`src/rtl/regfile_wb_arbiter_pkg.sv`:
```
// Shared types and constants for the register-file write-back arbiter and its scoreboard.
package regfile_wb_arbiter_pkg;

  localparam int XLEN   = 32;
  localparam int REG_AW = 5;

  typedef enum logic {
    A_PRIO  = 1'b0,
    B_FORCE = 1'b1
  } arb_state_e;

  typedef struct packed {
    logic [REG_AW-1:0] rd;
    logic [XLEN-1:0]   dat;
  } wb_req_t;

endpackage

```
`src/rtl/regfile_wb_arbiter_scoreboard.sv`:
```
// wb_scoreboard: pending-write bit per register, set on issue, cleared on write-back, two lookups.
// Bit 0 (x0) never becomes pending; a same-cycle set and clear of one bit leaves it set.
module wb_scoreboard #(
  parameter int NREG = 32,
  parameter int AW   = $clog2(NREG)
) (
  input  logic          clk,
  input  logic          rst,
  input  logic          set_en,
  input  logic [AW-1:0] set_idx,
  input  logic          clr_en,
  input  logic [AW-1:0] clr_idx,
  input  logic [AW-1:0] q1_idx,
  input  logic [AW-1:0] q2_idx,
  output logic          q1_pending,
  output logic          q2_pending
);

  logic [NREG-1:0] pending;

  always_ff @(posedge clk or posedge rst) begin
    if (rst) begin
      pending <= '0;
    end else begin
      for (int i = 1; i < NREG; i++) begin
        if (set_en && set_idx == AW'(i)) pending[i] <= 1'b1;
        else if (clr_en && clr_idx == AW'(i)) pending[i] <= 1'b0;
      end
    end
  end

  assign q1_pending = pending[q1_idx];
  assign q2_pending = pending[q2_idx];

endmodule

```
`src/rtl/regfile_wb_arbiter.sv`:
```
// Merges ALU (A) and LSU (B) results onto the single register-file write port, with B starvation guard.
// Optional macro REGFILE_WB_BYPASS_EN adds forwarding outputs for the write in the output stage.
module regfile_wb_arbiter #(
  parameter int XLEN       = 32,
  parameter int NREG       = 32,
  parameter int STARVE_MAX = 4
) (
  input  logic            clk,
  input  logic            rst,
  input  logic            a_valid,
  output logic            a_ready,
  input  logic [4:0]      a_rd,
  input  logic [XLEN-1:0] a_dat,
  input  logic            b_valid,
  output logic            b_ready,
  input  logic [4:0]      b_rd,
  input  logic [XLEN-1:0] b_dat,
  input  logic            issue_valid,
  input  logic [4:0]      issue_rd,
  input  logic [4:0]      rs1,
  input  logic [4:0]      rs2,
  output logic            busy_rs1,
  output logic            busy_rs2,
  output logic            wen,
  output logic [4:0]      rd,
  output logic [XLEN-1:0] rd_dat
`ifdef REGFILE_WB_BYPASS_EN
  ,
  output logic            fwd1_hit,
  output logic            fwd2_hit,
  output logic [XLEN-1:0] fwd1_dat,
  output logic [XLEN-1:0] fwd2_dat
`endif
);

  import regfile_wb_arbiter_pkg::*;

  localparam int CW = $clog2(STARVE_MAX + 1);

  arb_state_e    state;
  logic [CW-1:0] starve_cnt;
  logic [CW-1:0] starve_nxt;
  logic          a_grant;
  logic          b_grant;
  wb_req_t       sel;
  logic          pend1;
  logic          pend2;

  always_comb begin
    a_ready = 1'b0;
    b_ready = 1'b0;
    if (!rst) begin
      if (state == B_FORCE) begin
        b_ready = b_valid;
      end else begin
        a_ready = a_valid;
        b_ready = b_valid && !a_valid;
      end
    end
  end

  assign a_grant = a_valid && a_ready;
  assign b_grant = b_valid && b_ready;

  always_comb begin
    sel.rd  = a_rd;
    sel.dat = a_dat;
    if (b_grant) begin
      sel.rd  = b_rd;
      sel.dat = b_dat;
    end
  end

  always_comb begin
    if (!b_valid || b_grant)                 starve_nxt = '0;
    else if (starve_cnt == CW'(STARVE_MAX))  starve_nxt = starve_cnt;
    else                                     starve_nxt = starve_cnt + 1'b1;
  end

  // Forcing on the next count lets B win in the cycle right after its STARVE_MAX-th wait.
  always_ff @(posedge clk or posedge rst) begin
    if (rst) begin
      state      <= A_PRIO;
      starve_cnt <= '0;
      wen        <= 1'b0;
      rd         <= '0;
      rd_dat     <= '0;
    end else begin
      starve_cnt <= starve_nxt;
      case (state)
        A_PRIO:  if (starve_nxt == CW'(STARVE_MAX)) state <= B_FORCE;
        B_FORCE: if (b_grant || !b_valid) state <= A_PRIO;
        default: state <= A_PRIO;
      endcase
      wen <= (a_grant || b_grant) && (sel.rd != '0);
      if (a_grant || b_grant) begin
        rd     <= sel.rd;
        rd_dat <= sel.dat;
      end
    end
  end

  wb_scoreboard #(.NREG(NREG), .AW(5)) u_scoreboard (
    .clk        (clk),
    .rst        (rst),
    .set_en     (issue_valid && issue_rd != '0),
    .set_idx    (issue_rd),
    .clr_en     (b_grant),
    .clr_idx    (b_rd),
    .q1_idx     (rs1),
    .q2_idx     (rs2),
    .q1_pending (pend1),
    .q2_pending (pend2)
  );

`ifdef REGFILE_WB_BYPASS_EN
  assign busy_rs1 = (rs1 != '0) && pend1;
  assign busy_rs2 = (rs2 != '0) && pend2;
  assign fwd1_hit = wen && (rd == rs1) && (rs1 != '0);
  assign fwd2_hit = wen && (rd == rs2) && (rs2 != '0);
  assign fwd1_dat = rd_dat;
  assign fwd2_dat = rd_dat;
`else
  // The output-stage write is not yet visible to the register file's combinational read.
  assign busy_rs1 = (rs1 != '0) && (pend1 || (wen && rd == rs1));
  assign busy_rs2 = (rs2 != '0) && (pend2 || (wen && rd == rs2));
`endif

endmodule

```
`config.mk`:
```
export PLATFORM = ihp-sg13g2
export DESIGN_NAME = regfile_wb_arbiter
export DESIGN_NICKNAME = d
export VERILOG_FILES = /design/src/rtl/regfile_wb_arbiter_pkg.sv /design/src/rtl/regfile_wb_arbiter_scoreboard.sv /design/src/rtl/regfile_wb_arbiter.sv
export SDC_FILE = /design/constraint.sdc
export NUM_CORES = 1
export LEC_CHECK = 0
export BUFFER_PORTS_ARGS = -buffer_cell sg13g2_buf_2
export CAP_MARGIN = 10
export CORE_UTILIZATION = 29
export DETAILED_ROUTE_END_ITERATION = 6
export MAX_ROUTING_LAYER = Metal4
export PLACE_DENSITY = 0.57
export SYNTH_ARGS = -nofsm -noshare
export SYNTH_HDL_FRONTEND = slang
export SYNTH_HIERARCHICAL = 1
export SYNTH_SLANG_ARGS = --single-unit
```
`constraint.sdc`:
```
create_clock -name clk -period 1.5 [get_ports clk]
set_input_delay 0.15 -clock clk [delete_from_list [all_inputs] [get_ports clk]]
set_output_delay 0.15 -clock clk [all_outputs]
set_load 0.01 [all_outputs]
```
`ihp-sg13g2_excerpts/config.mk`:
```
# Some lines of ihp-sg13g2/config.mk
# A value set with ?= is a default, which the design's own settings replace.
export DONT_USE_CELLS += \
sg13g2_lgcp_1 \
sg13g2_sighold \
sg13g2_slgcp_1 \
sg13g2_dfrbp_2
export IO_PLACER_V ?= Metal2
export IO_PLACER_H ?= Metal3
export MIN_ROUTING_LAYER    ?= Metal2
export MAX_ROUTING_LAYER    ?= Metal5
```
`ihp-sg13g2_excerpts/tech.lef`:
```
# Some lines of ihp-sg13g2/lef/sg13g2_tech.lef
LAYER Metal1
  TYPE ROUTING ;
  DIRECTION HORIZONTAL ;
  PITCH 0.42 ;
  WIDTH 0.16 ;
END Metal1
LAYER Metal2
  TYPE ROUTING ;
  DIRECTION VERTICAL ;
  PITCH 0.48 ;
  WIDTH 0.20 ;
END Metal2
LAYER Metal3
  TYPE ROUTING ;
  DIRECTION HORIZONTAL ;
  PITCH 0.42 ;
  WIDTH 0.20 ;
END Metal3
LAYER Metal4
  TYPE ROUTING ;
  DIRECTION VERTICAL ;
  PITCH 0.48 ;
  WIDTH 0.20 ;
END Metal4
LAYER Metal5
  TYPE ROUTING ;
  DIRECTION HORIZONTAL ;
  PITCH 0.42 ;
  WIDTH 0.20 ;
END Metal5
# Some lines of ihp-sg13g2/lef/sg13g2_stdcell.lef
SITE CoreSite
  CLASS CORE ;
  SIZE 0.48 BY 3.78 ;
END CoreSite
```
`ihp-sg13g2_excerpts/setRC.tcl`:
```
# Some lines of ihp-sg13g2/setRC.tcl
# kohm/um and pF/um, for estimates until the routed wires are extracted.
set_layer_rc -layer Metal2 -resistance 2.53519E-03 -capacitance 1.69121E-04
set_layer_rc -layer Metal3 -resistance 1.54329E-03 -capacitance 1.82832E-04
set_layer_rc -layer Metal4 -resistance 6.31424E-04 -capacitance 1.66454E-04
set_layer_rc -layer Metal5 -resistance 6.84051E-04 -capacitance 8.57431E-05
set_wire_rc -signal -resistance 2.07259E-03 -capacitance 1.73072E-04
set_wire_rc -clock -resistance 2.48603E-03 -capacitance 1.44812E-04
```
`ihp-sg13g2_excerpts/cells.lib`:
```
/* Parts of the Liberty data used for synthesis and timing (excerpt, values as in the source).
   Cells: for some kinds of gate, the type with the most total area after synthesis (run 1). It also
   covers part of the worst setup path after synthesis (run 1). Some of that path's arcs have their
   delay table, in full. Everything else is left out. */
/* ihp-sg13g2/lib/sg13g2_stdcell_typ_1p20V_25C.lib */
library (sg13g2_stdcell_typ_1p20V_25C) {
  delay_model : table_lookup;
  capacitive_load_unit (1,pf);
  leakage_power_unit : "1pW";
  time_unit : "1ns";
  voltage_unit : "1V";
  nom_temperature : 25;
  nom_voltage : 1.2;
  operating_conditions (sg13g2_stdcell_typ_1p20V_25C) {
    process : 1;
    temperature : 25;
    voltage : 1.2;
  }
  lu_table_template (TIMING_DELAY_7x7ds1) {
    variable_1 : input_net_transition;
    variable_2 : total_output_net_capacitance;
  }
  cell (sg13g2_buf_8) {
    area : 23.5872;
    cell_leakage_power : 692.69;
    pin (X) {
      direction : "output";
      function : "A";
      timing () {
        related_pin : "A";
        timing_sense : positive_unate;
        timing_type : combinational;
        cell_rise (TIMING_DELAY_7x7ds1) {
          index_1 ("0.0186, 0.0966, 0.174, 0.3294, 0.6408, 1.263, 2.5074");
          index_2 ("0.001, 0.1872, 0.312, 0.5184, 0.864, 1.44, 2.4");
          values ( \
            "0.0558704, 0.128711, 0.172578, 0.244419, 0.365035, 0.565099, 0.898737", \
            "0.0936785, 0.167695, 0.211413, 0.283443, 0.403843, 0.604508, 0.938082", \
            "0.118276, 0.194256, 0.23788, 0.309986, 0.430223, 0.630608, 0.964049", \
            "0.153844, 0.234287, 0.277558, 0.348997, 0.468887, 0.668695, 1.00243", \
            "0.202884, 0.292883, 0.335451, 0.406911, 0.526009, 0.725633, 1.05896", \
            "0.269509, 0.377137, 0.419155, 0.489546, 0.608051, 0.806617, 1.13888", \
            "0.359444, 0.487487, 0.536873, 0.606497, 0.725066, 0.923544, 1.25452" \
          );
        }
      }
    }
    pin (A) {
      direction : "input";
      capacitance : 0.00856578;
    }
  }
  cell (sg13g2_dfrbpq_1) {
    area : 48.9888;
    cell_leakage_power : 510.516;
    pin (Q) {
      direction : "output";
      function : "IQ";
    }
    pin (CLK) {
      direction : "input";
      capacitance : 0.00276968;
    }
    pin (D) {
      direction : "input";
      capacitance : 0.00141962;
    }
    pin (RESET_B) {
      direction : "input";
      capacitance : 0.00508666;
    }
    ff (IQ,IQN) {
      clear : "RESET_B'";
      clocked_on : "CLK";
      next_state : "D";
    }
  }
  cell (sg13g2_mux2_1) {
    area : 18.144;
    cell_leakage_power : 246.339;
    pin (X) {
      direction : "output";
      function : "(!S*A0)+(S*A1)";
    }
    pin (A0) {
      direction : "input";
      capacitance : 0.00278055;
    }
    pin (A1) {
      direction : "input";
      capacitance : 0.00288461;
    }
    pin (S) {
      direction : "input";
      capacitance : 0.00505031;
    }
  }
  cell (sg13g2_nand3_1) {
    area : 9.072;
    pin (Y) {
      direction : "output";
      function : "!(A*B*C)";
      timing () {
        related_pin : "C";
        timing_sense : negative_unate;
        timing_type : combinational;
        cell_fall (TIMING_DELAY_7x7ds1) {
          index_1 ("0.0186, 0.0966, 0.174, 0.3294, 0.6408, 1.263, 2.5074");
          index_2 ("0.001, 0.0234, 0.039, 0.0648, 0.108, 0.18, 0.3");
          values ( \
            "0.0571511, 0.192513, 0.285443, 0.439264, 0.696317, 1.12471, 1.839", \
            "0.0828929, 0.223763, 0.317191, 0.471129, 0.728545, 1.15743, 1.87152", \
            "0.099889, 0.250183, 0.344842, 0.499122, 0.756678, 1.18554, 1.8998", \
            "0.123249, 0.295429, 0.395541, 0.55316, 0.811579, 1.24064, 1.95658", \
            "0.153729, 0.37037, 0.482429, 0.65214, 0.919915, 1.35218, 2.06685", \
            "0.191117, 0.4857, 0.621321, 0.817591, 1.11162, 1.56554, 2.29138", \
            "0.248953, 0.650458, 0.832689, 1.07665, 1.42319, 1.93123, 2.70611" \
          );
        }
      }
    }
    pin (A) {
      direction : "input";
      capacitance : 0.00287977;
    }
    pin (B) {
      direction : "input";
      capacitance : 0.00300949;
    }
    pin (C) {
      direction : "input";
      capacitance : 0.00297917;
    }
  }
  cell (sg13g2_nor2b_2) {
    area : 12.7008;
    pin (Y) {
      direction : "output";
      function : "!(A+!B_N)";
      timing () {
        related_pin : "B_N";
        timing_sense : positive_unate;
        timing_type : combinational;
        cell_fall (TIMING_DELAY_7x7ds1) {
          index_1 ("0.0186, 0.0966, 0.174, 0.3294, 0.6408, 1.263, 2.5074");
          index_2 ("0.001, 0.0468, 0.078, 0.1296, 0.216, 0.36, 0.6");
          values ( \
            "0.0700496, 0.129777, 0.165906, 0.225027, 0.323606, 0.48757, 0.760409", \
            "0.10684, 0.167617, 0.203814, 0.262942, 0.361491, 0.525297, 0.798196", \
            "0.131482, 0.193655, 0.229943, 0.288948, 0.387458, 0.551188, 0.823979", \
            "0.167015, 0.232196, 0.268586, 0.327501, 0.425947, 0.58955, 0.86224", \
            "0.215332, 0.287361, 0.323522, 0.382323, 0.480558, 0.643812, 0.916196", \
            "0.274089, 0.357559, 0.395418, 0.454866, 0.552959, 0.715062, 0.986886", \
            "0.34411, 0.448151, 0.490401, 0.55192, 0.649445, 0.813403, 1.08365" \
          );
        }
      }
    }
    pin (A) {
      direction : "input";
      capacitance : 0.00567165;
    }
    pin (B_N) {
      direction : "input";
      capacitance : 0.00268047;
    }
  }
  cell (sg13g2_o21ai_1) {
    area : 9.072;
    cell_leakage_power : 126.64;
    pin (Y) {
      direction : "output";
      function : "!((A1+A2)*B1)";
    }
    pin (A1) {
      direction : "input";
      capacitance : 0.00337155;
    }
    pin (A2) {
      direction : "input";
      capacitance : 0.0033406;
    }
    pin (B1) {
      direction : "input";
      capacitance : 0.00320963;
    }
  }
}
```
# Use of the excerpt's cells after synthesis (run 1)
# synth_cell_usage
cell,count,total_area_um2
dfrbpq_1,73,3576.2
mux2_1,79,1433.4
o21ai_1,66,598.8
buf_8,6,141.5
nand3_1,11,99.8
nor2b_2,1,12.7
other types (23),115,1556.7
all cells,351,7419.0

# Worst setup path after synthesis (run 1), arc by arc
# No wires, ideal clock.
# synth_launch
path_type,input -> register
port_arrival_ns,0.1500
# synth_path_arcs
cell,pins,edge_in_out,input_slew_ns,output_load_pF,arc_delay_ns,out_arrival_ns
nor2b_2,B_N to Y,fall to fall,0.0000,0.0086,0.0711,0.2211
nor3_2,C to Y,fall to rise,0.0307,0.0348,0.2037,0.4248
buf_8,A to X,rise to rise,0.2494,0.0657,0.1627,0.5875
nor2b_1,B_N to Y,rise to rise,0.0544,0.0120,0.1521,0.7396
nand3_1,C to Y,rise to fall,0.1167,0.0129,0.1632,0.9028
o21ai_1,A1 to Y,fall to rise,0.1325,0.0033,0.1209,1.0237
o21ai_1,B1 to Y,rise to fall,0.0902,0.0014,0.0518,1.0754
# synth_path_end
arrival_ns,1.0754
t_required_ns,1.3766
path_slack_ns,0.3012

==> flow_summary.yaml, run 1 <==
floorplanning:
  start_util: 0.300
  die_area_mm2: 0.0380
  fp.dieH_um: 195
  tap_cells: 0
  io_pins: 136
  fp.dieW_um: 195
  core_mm2: 0.0247
  rows: 41
detailed_routing:
  avgRoutedWirePerCell_um: 34.0
  first_pass_iters: 4
  antenna_left: 0
  drc: 0
  first_iter_violations: 190
  wirelength_um: 18000
  dr_total_vias: 3343
  post_drt_via_cell_ratio: 6.31
job:
  maxCapViolations: 0
clocking:
  numCtsBuffers: 17
  h-tree-depth: 4
  clk_pin_slew_ns: 0.03
  cts_tree: "done"
  post_cts_resize_count: 0
  hold_buffers: 0
  cts_buffer_depth: 2
  clock_sinks: 73
  root_buffer: "buf_8"
  clock_latency_ns: 0.30
  postCtsSetupBuffers: 0
logic_synthesis:
  ys_seq_area_frac: 0.482
  synth_area_leader_cell: "dfrbpq_1"
  syn_inst: 351
  synth_seq_cells: 73
  ys_warn_count: 4
  synth_area_leaders: "dfrbpq_1 48%, mux2_1 19%, o21ai_1 8.1%"
  synth_nets: 445
  avgSynthCellArea_um2: 21.1
  ys_types: 29
  syn_area_mm2: 0.00742
  yosysTopAreaCellShare: 0.482
global_route:
  grt_use_metal2: 0.160
  grt_use_metal3: 0.104
  busiest_layer: "Metal2"
  grt_usage: 0.0893
  grt.overflow.total: 0
  grt_pass1_vias: 3657
  grt_max_degree: 17
  grt_antenna_before_repair: 0
  grt_pass1_wl_um: 27200
  gr-usage-metal4: 0
timing:
  fin_skew_ns: 0.00665
  worst_hold_slack_ns: 0.0888
  relSlewSlack: 0.838
  post-route-period-util: 0.926
  drv_fanout: 1
  tns_ns: 0
  tightest_slew_ns: 0.406
  fin_crit_ns: 1.39
  setup-violations-final: 0
  slew_viol_final: 0
  hold_viol_final: 0
  rsz0062_at_grt: "no"
  fmax_mhz: 720
layout:
  final_common_cell: "buf_2"
  final_cell_mix: "140 x buf_2, 79 x mux2_1, 73 x dfrbpq_1, 66 x o21ai_1, 27 x buf_1"
  final_cell_area_mm2: 0.00944
  antenna_cells: 0
  drive_gt1_frac: 0.304
  syn_to_final_growth_pct: 27.3
  nNetsFinal: 619
placement:
  placed_cell_area_mm2: 0.00866
  gp_congestion: 0.695
  place_hpwl_um: 15000
  io_buffer_count: 135
critical_path:
  crit_path_max_incr_delay_ns: 0.20
  criticalPathCategory: "reg2out"
  worst-path-max-fanout: 3
  path_cells: "mux4_1, nand2b_1, nand4_1, and4_1, inv_1, a22oi_1, buf_2"
  cp_data_required_time_ns: 1.35
  end_kind: "primary output"
  critPathBufInv: 2
  cp_slowest_cell: "dfrbpq_1"
  cp_data_arrival_time_ns: 1.24
  cp_top_family: "simple AND/OR/NAND/NOR gates"
  setup.worst_path.start_class: "flip-flop"
power:
  ir_worst_vdd_uv: 18800
  power.density_mw_per_mm2: 679
  finalPower_mw: 6.41
  p_leak_nw: 1020
run_status:
  status: "finished, violations left"
  violations: "fanout limit"
hold_path:
  hold_path.class: "in2reg"
-- cells by family after synthesis --
logic type,Yosys count,synth area share
xor+xnor,12,0.0235
compound gates,73,0.0927
flops,73,0.482
mux,93,0.265
buf+inv,27,0.0455
simple gates,73,0.0912
-- where the power goes --
group          switching, mW  total [mW]  internal, mW
clock                  0.659        2.27          1.61
sequential             0.189        3.26          3.07
combinational          0.385       0.889         0.504
-- cells in the mapped netlist --
| library cell | instances |
|---|---|
| nor2_1 | 10 |
| and2_1 | 2 |
| nand2b_1 | 7 |
| buf_16 | 1 |
| nand3b_1 | 2 |
| buf_4 | 4 |
| mux4_1 | 14 |
| nor2b_1 | 10 |
| buf_1 | 3 |
| dfrbpq_1 | 73 |
| a221oi_1 | 4 |
| xnor2_1 | 4 |
| mux2_1 | 79 |
| nand2_1 | 9 |
| a22oi_1 | 2 |
| and4_1 | 1 |
| or2_1 | 2 |
| inv_1 | 13 |
| nand3_1 | 11 |
| buf_8 | 6 |
| o21ai_1 | 66 |
| nor3_1 | 5 |
| nor2b_2 | 1 |
| a21oi_1 | 1 |
| nor4_1 | 7 |
| nand4_1 | 4 |
| xor2_1 | 8 |
| nor3_2 | 1 |
| or4_1 | 1 |
-- worst register-to-register path, stage delays in order (launching register included) --
cell and delay [ns]:
dfrbpq_1 0.19, nand2b_1 0.11, a21oi_1 0.34, buf_1 0.26
mux2_1 0.20
-- cell type report --
type | instances | area (µm²)
clock buffer | 17 | 749
sequential | 73 | 3580
timing repair buffer | 169 | 1500
fill | 1537 | 15300
clock inverter | 7 | 38.1
inverter | 13 | 70.8
multi-input combinational | 251 | 3510
-- layer usage --
metal | vias to the layer above | wire, µm
Metal1 | 1720 | -
Metal2 | 1565 | 9550
Metal3 | 58 | 8130
Metal4 | 0 | 355
Metal5 | - | 0
-- path summary, 6_finish.rpt --
kind,to,depth (start not counted),slack (ns),startpoint
max in group asynchronous,rd_dat[13],4,0.86,rst
min,starve_cnt[1],3,0.09,b_valid
max,busy_rs2,7,0.11,u_scoreboard/pending[25]
min reg2reg,starve_cnt[0],1,0.30,starve_cnt[0]
min in group asynchronous,state,2,0.11,rst
max reg2reg,rd_dat[6],4,0.28,state
-- flip-flops by register name (all words and copies together), names as in the netlist --
signal,count
rd_dat,32
wen,1
rd,5
starve_cnt,3
u_scoreboard/pending,31
state,1
-- through the flow --
| step | utilization | cells | worst slack, ns |
|---|---|---|---|
| after floorplan | - | 351 | 0.301 |
| after global placement | 0.351 | 506 | 0.210 |
| after detailed placement | 0.351 | 506 | 0.200 |
| after CTS | 0.382 | 530 | 0.0915 |
| after global routing | 0.382 | 530 | 0.0209 |
| final | 0.382 | 530 | 0.110 |
(Power assumes the default switching activity.)
==> run 2, diff against run 1 <==
--- a/config.mk
+++ b/config.mk
@@ -8,8 +8,8 @@
 export BUFFER_PORTS_ARGS = -buffer_cell sg13g2_buf_2
 export CAP_MARGIN = 10
 export CORE_UTILIZATION = 29
+export CTS_BUF_LIST = sg13g2_buf_16
 export DETAILED_ROUTE_END_ITERATION = 6
-export MAX_ROUTING_LAYER = Metal4
 export PLACE_DENSITY = 0.57
 export SYNTH_ARGS = -nofsm -noshare
 export SYNTH_HDL_FRONTEND = slang
==> run 2 against run 1 <==
Critical endpoint unchanged. The run still ends with fanout limit unresolved. Worst setup slack improved by 0.091 ns. Critical path type unchanged. Worst hold slack improved by 0.082 ns. First-iteration DRC count is 4.2% lower.
==> flow_summary.yaml, run 2 (synthesis results as in run 1) <==
run_status:
  status: "finished, violations left"
  violations: "fanout limit"
placement:
  placed_cell_area_mm2: 0.00866
  pre_cts_slack_ns: 0.200
  io_buffer_count: 135
  gp_congestion: 0.556
  place_hpwl_um: 15000
layout:
  syn_to_final_growth_pct: 27.6
  regMostFlops: "rd_dat"
  multi_input_area_mm2: 0.00351
  final_common_cell: "buf_2"
  final_cell_mix: "140 x buf_2, 79 x mux2_1, 73 x dfrbpq_1, 66 x o21ai_1, 27 x buf_1"
  regArea_mm2: 0.00358
  largest_register_ffs: 32
  drive_gt1_frac: 0.304
  n_fill_cell: 1535
  final_cell_area_mm2: 0.00947
  nNetsFinal: 619
  largestRegisters: "rd_dat x32, u_scoreboard/pending x31, rd x5"
  antenna_cells: 0
detailed_routing:
  metal4_length_um: 412
  post_drt_via_cell_ratio: 6.29
  avgRoutedWirePerCell_um: 34.1
  dr_total_vias: 3333
  drc: 0
  wirelength_um: 18100
  dr_wl_metal3_um: 8170
  first_pass_iters: 4
  first_iter_violations: 182
  wl_metal2_um: 9470
  top_layer_used: "Metal4"
  antenna_left: 0
timing:
  fmax_mhz: 770
  setup-violations-final: 0
  slew_viol_final: 0
  fin_crit_ns: 1.30
  setup_ws_ns: 0.201
  relSlewSlack: 0.836
  tightest_slew_ns: 0.411
  rsz0062_at_grt: "no"
  hold_viol_final: 0
  drv_fanout: 1
  tns_ns: 0
  fin_skew_ns: 0.00774
  post-route-period-util: 0.866
global_route:
  grt_max_degree: 17
  grt_antenna_before_repair: 0
  grt_usage: 0.0645
  grt_pass1_wl_um: 27100
  grt.overflow.total: 0
  grt_pass1_vias: 3619
hold_path:
  hold_path.class: "in2reg"
clocking:
  clock_latency_ns: 0.22
  cts_buffer_depth: 2
  postCtsSetupBuffers: 0
  cts_tree: "done"
  root_buffer: "buf_16"
  h-tree-depth: 4
  numCtsBuffers: 17
  hold_buffers: 0
  clk_pin_slew_ns: 0.02
  post_cts_resize_count: 0
  clock_sinks: 73
critical_path:
  crit_path_max_incr_delay_ns: 0.21
  end_kind: "primary output"
  cp_slowest_cell: "dfrbpq_1"
  worst-path-max-fanout: 3
  cp_data_arrival_time_ns: 1.15
  criticalPathCategory: "reg2out"
  setup.worst_path.start_class: "flip-flop"
  path_cells: "mux4_1, nor3_1, o21ai_1, and4_1, inv_1, a22oi_1, buf_2"
  cp_data_required_time_ns: 1.35
floorplanning:
  core_mm2: 0.0247
  tap_cells: 0
  die_area_mm2: 0.0380
  fp.dieH_um: 195
  start_util: 0.300
  io_pins: 136
  rows: 41
  fp.dieW_um: 195
power:
  p_leak_nw: 1020
  cell_internal_pwr_mw: 5.22
  p_sw_frac: 0.191
  ir_worst_vdd_uv: 18800
  seqPwrFrac: 0.505
  clock_power_share: 0.357
  finalPower_mw: 6.45
  combPwrFrac: 0.138
  power.density_mw_per_mm2: 682
  switchingPower_mw: 1.23
job:
  maxCapViolations: 0
==> run 2: cell count changes in the layout (fill, tap and decap cells not counted) <==
cell	before	now
buf_8	2	1
buf_16	16	17
==> run 2: through the flow <==
step                      utilization  hold slack [ns]  instances
after CTS                       0.383            0.160        530
after global placement          0.351            0.287        506
after detailed placement        0.351            0.298        506
after floorplan                     -            0.272        351
final                           0.383            0.171        530
after global routing            0.383            0.116        530
==> run 2: critical path: cells and delay by family (launching register included) <==
| family | cells | cell delay, ns |
|---|---|---|
| flip-flops | 1 | 0.21 |
| buffers and inverters | 2 | 0.14 |
| AO/OA/AOI/OAI | 2 | 0.17 |
| AND/OR/NAND/NOR | 2 | 0.21 |
| multiplexers | 1 | 0.20 |
==> run 2: final cells by class <==
cell class / instances / area share
Clock buffer: 17 / 0.0815
Clock inverter: 7 / 0.00403
Inverter: 13 / 0.00748
Multi-Input combinational cell: 251 / 0.370
Sequential cell: 73 / 0.378
Timing Repair Buffer: 169 / 0.159
==> run 2: layer usage <==
layer,up-vias,global-route usage
Metal2,1557,0.160
Metal1,1720,-
Metal3,56,0.104
Metal5,-,0
Metal4,0,0
==> run 2: power groups by stage <==
stage          registers [mW]  logic (mW)  clock network [mW]
6_report                 3.26       0.888                2.31
5_1_grt                  3.30       0.969                2.44
4_1_cts                  3.27       0.895                2.33
3_5_place_dp             3.28       0.892                   0
3_3_place_gp             3.28       0.876                   0
2_1_floorplan            3.24       0.530                   0
==> run 2: worst paths after layout <==
kind                                                from            end  slack, ns  cells past startpoint
worst max-delay path            u_scoreboard/pending[14]       busy_rs2       0.20                      7
worst min register to register             starve_cnt[0]  starve_cnt[0]       0.30                      1
worst min-delay path                             b_valid  starve_cnt[1]       0.17                      3
worst max register to register                     state      rd_dat[6]       0.28                      4
max in group asynchronous                            rst     rd_dat[13]       0.78                      4
min in group asynchronous                            rst          state       0.19                      2
==> run 3, diff against run 2 <==
==> constraint.sdc (replaced) <==
create_clock -name clk -period 1.5 [get_ports clk]
set_input_delay 0.075 -clock clk [delete_from_list [all_inputs] [get_ports clk]]
set_output_delay 0.075 -clock clk [all_outputs]
set_load 0.01 [all_outputs]
==> run 3 against run 2 <==
The flow still finishes with violations (fanout limit). Sequential share of layout area decreased by 0.17 points. Power up 0.34%. Cell area increased by 0.44%. Clock-buffer cell count did not move. First-iteration DRC count up 35%. Via count shrank 0.12%. Non-clock buffer count fell by 3. Die area unchanged. Wire length is 0.38% higher. Register-to-register slack got worse by 0.02 ns. Core utilization rose by 0.17 points. Fmax is 4.9% higher.
==> flow_summary.yaml, run 3 (synthesis results as in run 1) <==
clocking:
  cts_tree: "done"
  hold_buffers: 0
  clock_sinks: 73
  root_buffer: "buf_16"
  h-tree-depth: 4
  postCtsSetupBuffers: 0
  post_cts_resize_count: 0
  numCtsBuffers: 17
  cts_buffer_depth: 2
  clock_latency_ns: 0.21
  clk_pin_slew_ns: 0.02
timing:
  rsz0062_at_grt: "no"
  fin_skew_ns: 0.00530
  setup_ws_ns: 0.262
  post-route-period-util: 0.825
  drv_fanout: 1
  hold_viol_final: 0
  setup-violations-final: 0
  worst_hold_slack_ns: 0.0836
  tns_ns: 0
  relSlewSlack: 0.867
  slew_viol_final: 0
  tightest_slew_ns: 0.334
  fmax_mhz: 808
  fin_crit_ns: 1.24
global_route:
  grt.overflow.total: 0
  grt_usage: 0.0645
  grt_pass1_wl_um: 27400
  grt_antenna_before_repair: 0
  grt_pass1_vias: 3631
  grt_max_degree: 17
placement:
  gp_congestion: 0.558
  placed_cell_area_mm2: 0.00870
  place_hpwl_um: 14900
  pre_cts_slack_ns: 0.278
  io_buffer_count: 135
  place_inst: 503
detailed_routing:
  antenna_left: 0
  first_iter_violations: 246
  dr_total_vias: 3329
  first_pass_iters: 4
  wirelength_um: 18100
  avgRoutedWirePerCell_um: 34.4
  post_drt_via_cell_ratio: 6.32
  drc: 0
critical_path:
  cp-startpoint: "state"
  cp_slowest_cell: "nand4_1"
  worstReg2RegStart: "state"
  setup.worst_path.start_class: "flip-flop"
  worst-path-max-fanout: 6
  cp_data_arrival_time_ns: 1.32
  end_kind: "flip-flop"
  crit_path_max_incr_delay_ns: 0.26
  crit_top_cell: "o21ai_1"
  path_cells: "nor2b_2, nor3_2, buf_2, nand4_1, o21ai_1, o21ai_1"
  cp_data_required_time_ns: 1.58
  criticalPathCategory: "reg2reg"
power:
  p_leak_nw: 1020
  cell_internal_pwr_mw: 5.23
  seqPwrFrac: 0.503
  combPwrFrac: 0.141
  p_sw_frac: 0.192
  power.density_mw_per_mm2: 681
  finalPower_mw: 6.47
  ir_worst_vdd_uv: 6740
  switchingPower_mw: 1.25
  clock_power_share: 0.357
hold_path:
  hp-start: "a_rd[4]"
  hold_path.class: "in2reg"
layout:
  largest_register_ffs: 32
  syn_to_final_growth_pct: 28.1
  drive_gt1_frac: 0.311
  fin_cells: 527
  nNetsFinal: 616
  regMostFlops: "rd_dat"
  final_common_cell: "buf_2"
  antenna_cells: 0
  final_cell_mix: "139 x buf_2, 79 x mux2_1, 73 x dfrbpq_1, 66 x o21ai_1, 21 x buf_1"
  largestRegisters: "rd_dat x32, u_scoreboard/pending x31, rd x5"
  finish.utilization: 0.385
  final_cell_area_mm2: 0.00951
floorplanning:
  core_mm2: 0.0247
  rows: 41
  start_util: 0.300
  fp.dieH_um: 195
  die_area_mm2: 0.0380
  io_pins: 136
  fp.dieW_um: 195
  tap_cells: 0
run_status:
  status: "finished, violations left"
  violations: "fanout limit"
job:
  maxCapViolations: 0
==> run 3: changes by cell type in the layout (fill, tap and decap cells not counted), sizes merged <==
cell / before / now
buf: 186 / 183
==> run 3: per-layer routing <==
layer | global-route usage | up-vias | wire, µm
Metal1 | - | 1718 | -
Metal5 | 0 | - | 0
Metal2 | 0.168 | 1566 | 10000
Metal4 | 0 | 0 | 322
Metal3 | 0.0980 | 45 | 7780
==> run 3: final cells by class <==
| cell class | instances | area, µm² |
|---|---|---|
| clock buffer | 17 | 771 |
| timing repair buffer | 166 | 1550 |
| sequential | 73 | 3580 |
| multi-input combinational | 251 | 3510 |
| inverter | 13 | 70.8 |
| clock inverter | 7 | 38.1 |
| fill | 1552 | 15200 |
==> run 3: worst max-delay path: cells and delay by family (launching register included) <==
kind                   cells  cell delay [ns]
and+or+nand+nor            3             0.50
AOI/OAI and AO/OA          2             0.24
DFF                        1             0.20
buffers and inverters      1             0.18
==> run 3: worst paths after layout <==
| kind | end | slack [ns] | depth (start not counted) |
|---|---|---|---|
| min in group asynchronous | rd_dat[1] | 0.26 | 2 |
| min | wen | 0.08 | 3 |
| max reg2reg | u_scoreboard/pending[23] | 0.26 | 6 |
| min reg2reg | starve_cnt[0] | 0.30 | 1 |
| max | u_scoreboard/pending[23] | 0.26 | 6 |
| max in group asynchronous | rd_dat[30] | 0.87 | 4 |
==> run 3: power by group through the flow <==
stage / registers, mW / clock network (mW) / logic (mW)
finish: 3.25 / 2.31 / 0.910
CTS: 3.26 / 2.34 / 0.914
detailed placement: 3.28 / 0 / 0.909
global placement: 3.27 / 0 / 0.894
global route: 3.30 / 2.43 / 0.990
floorplan: 3.24 / 0 / 0.530
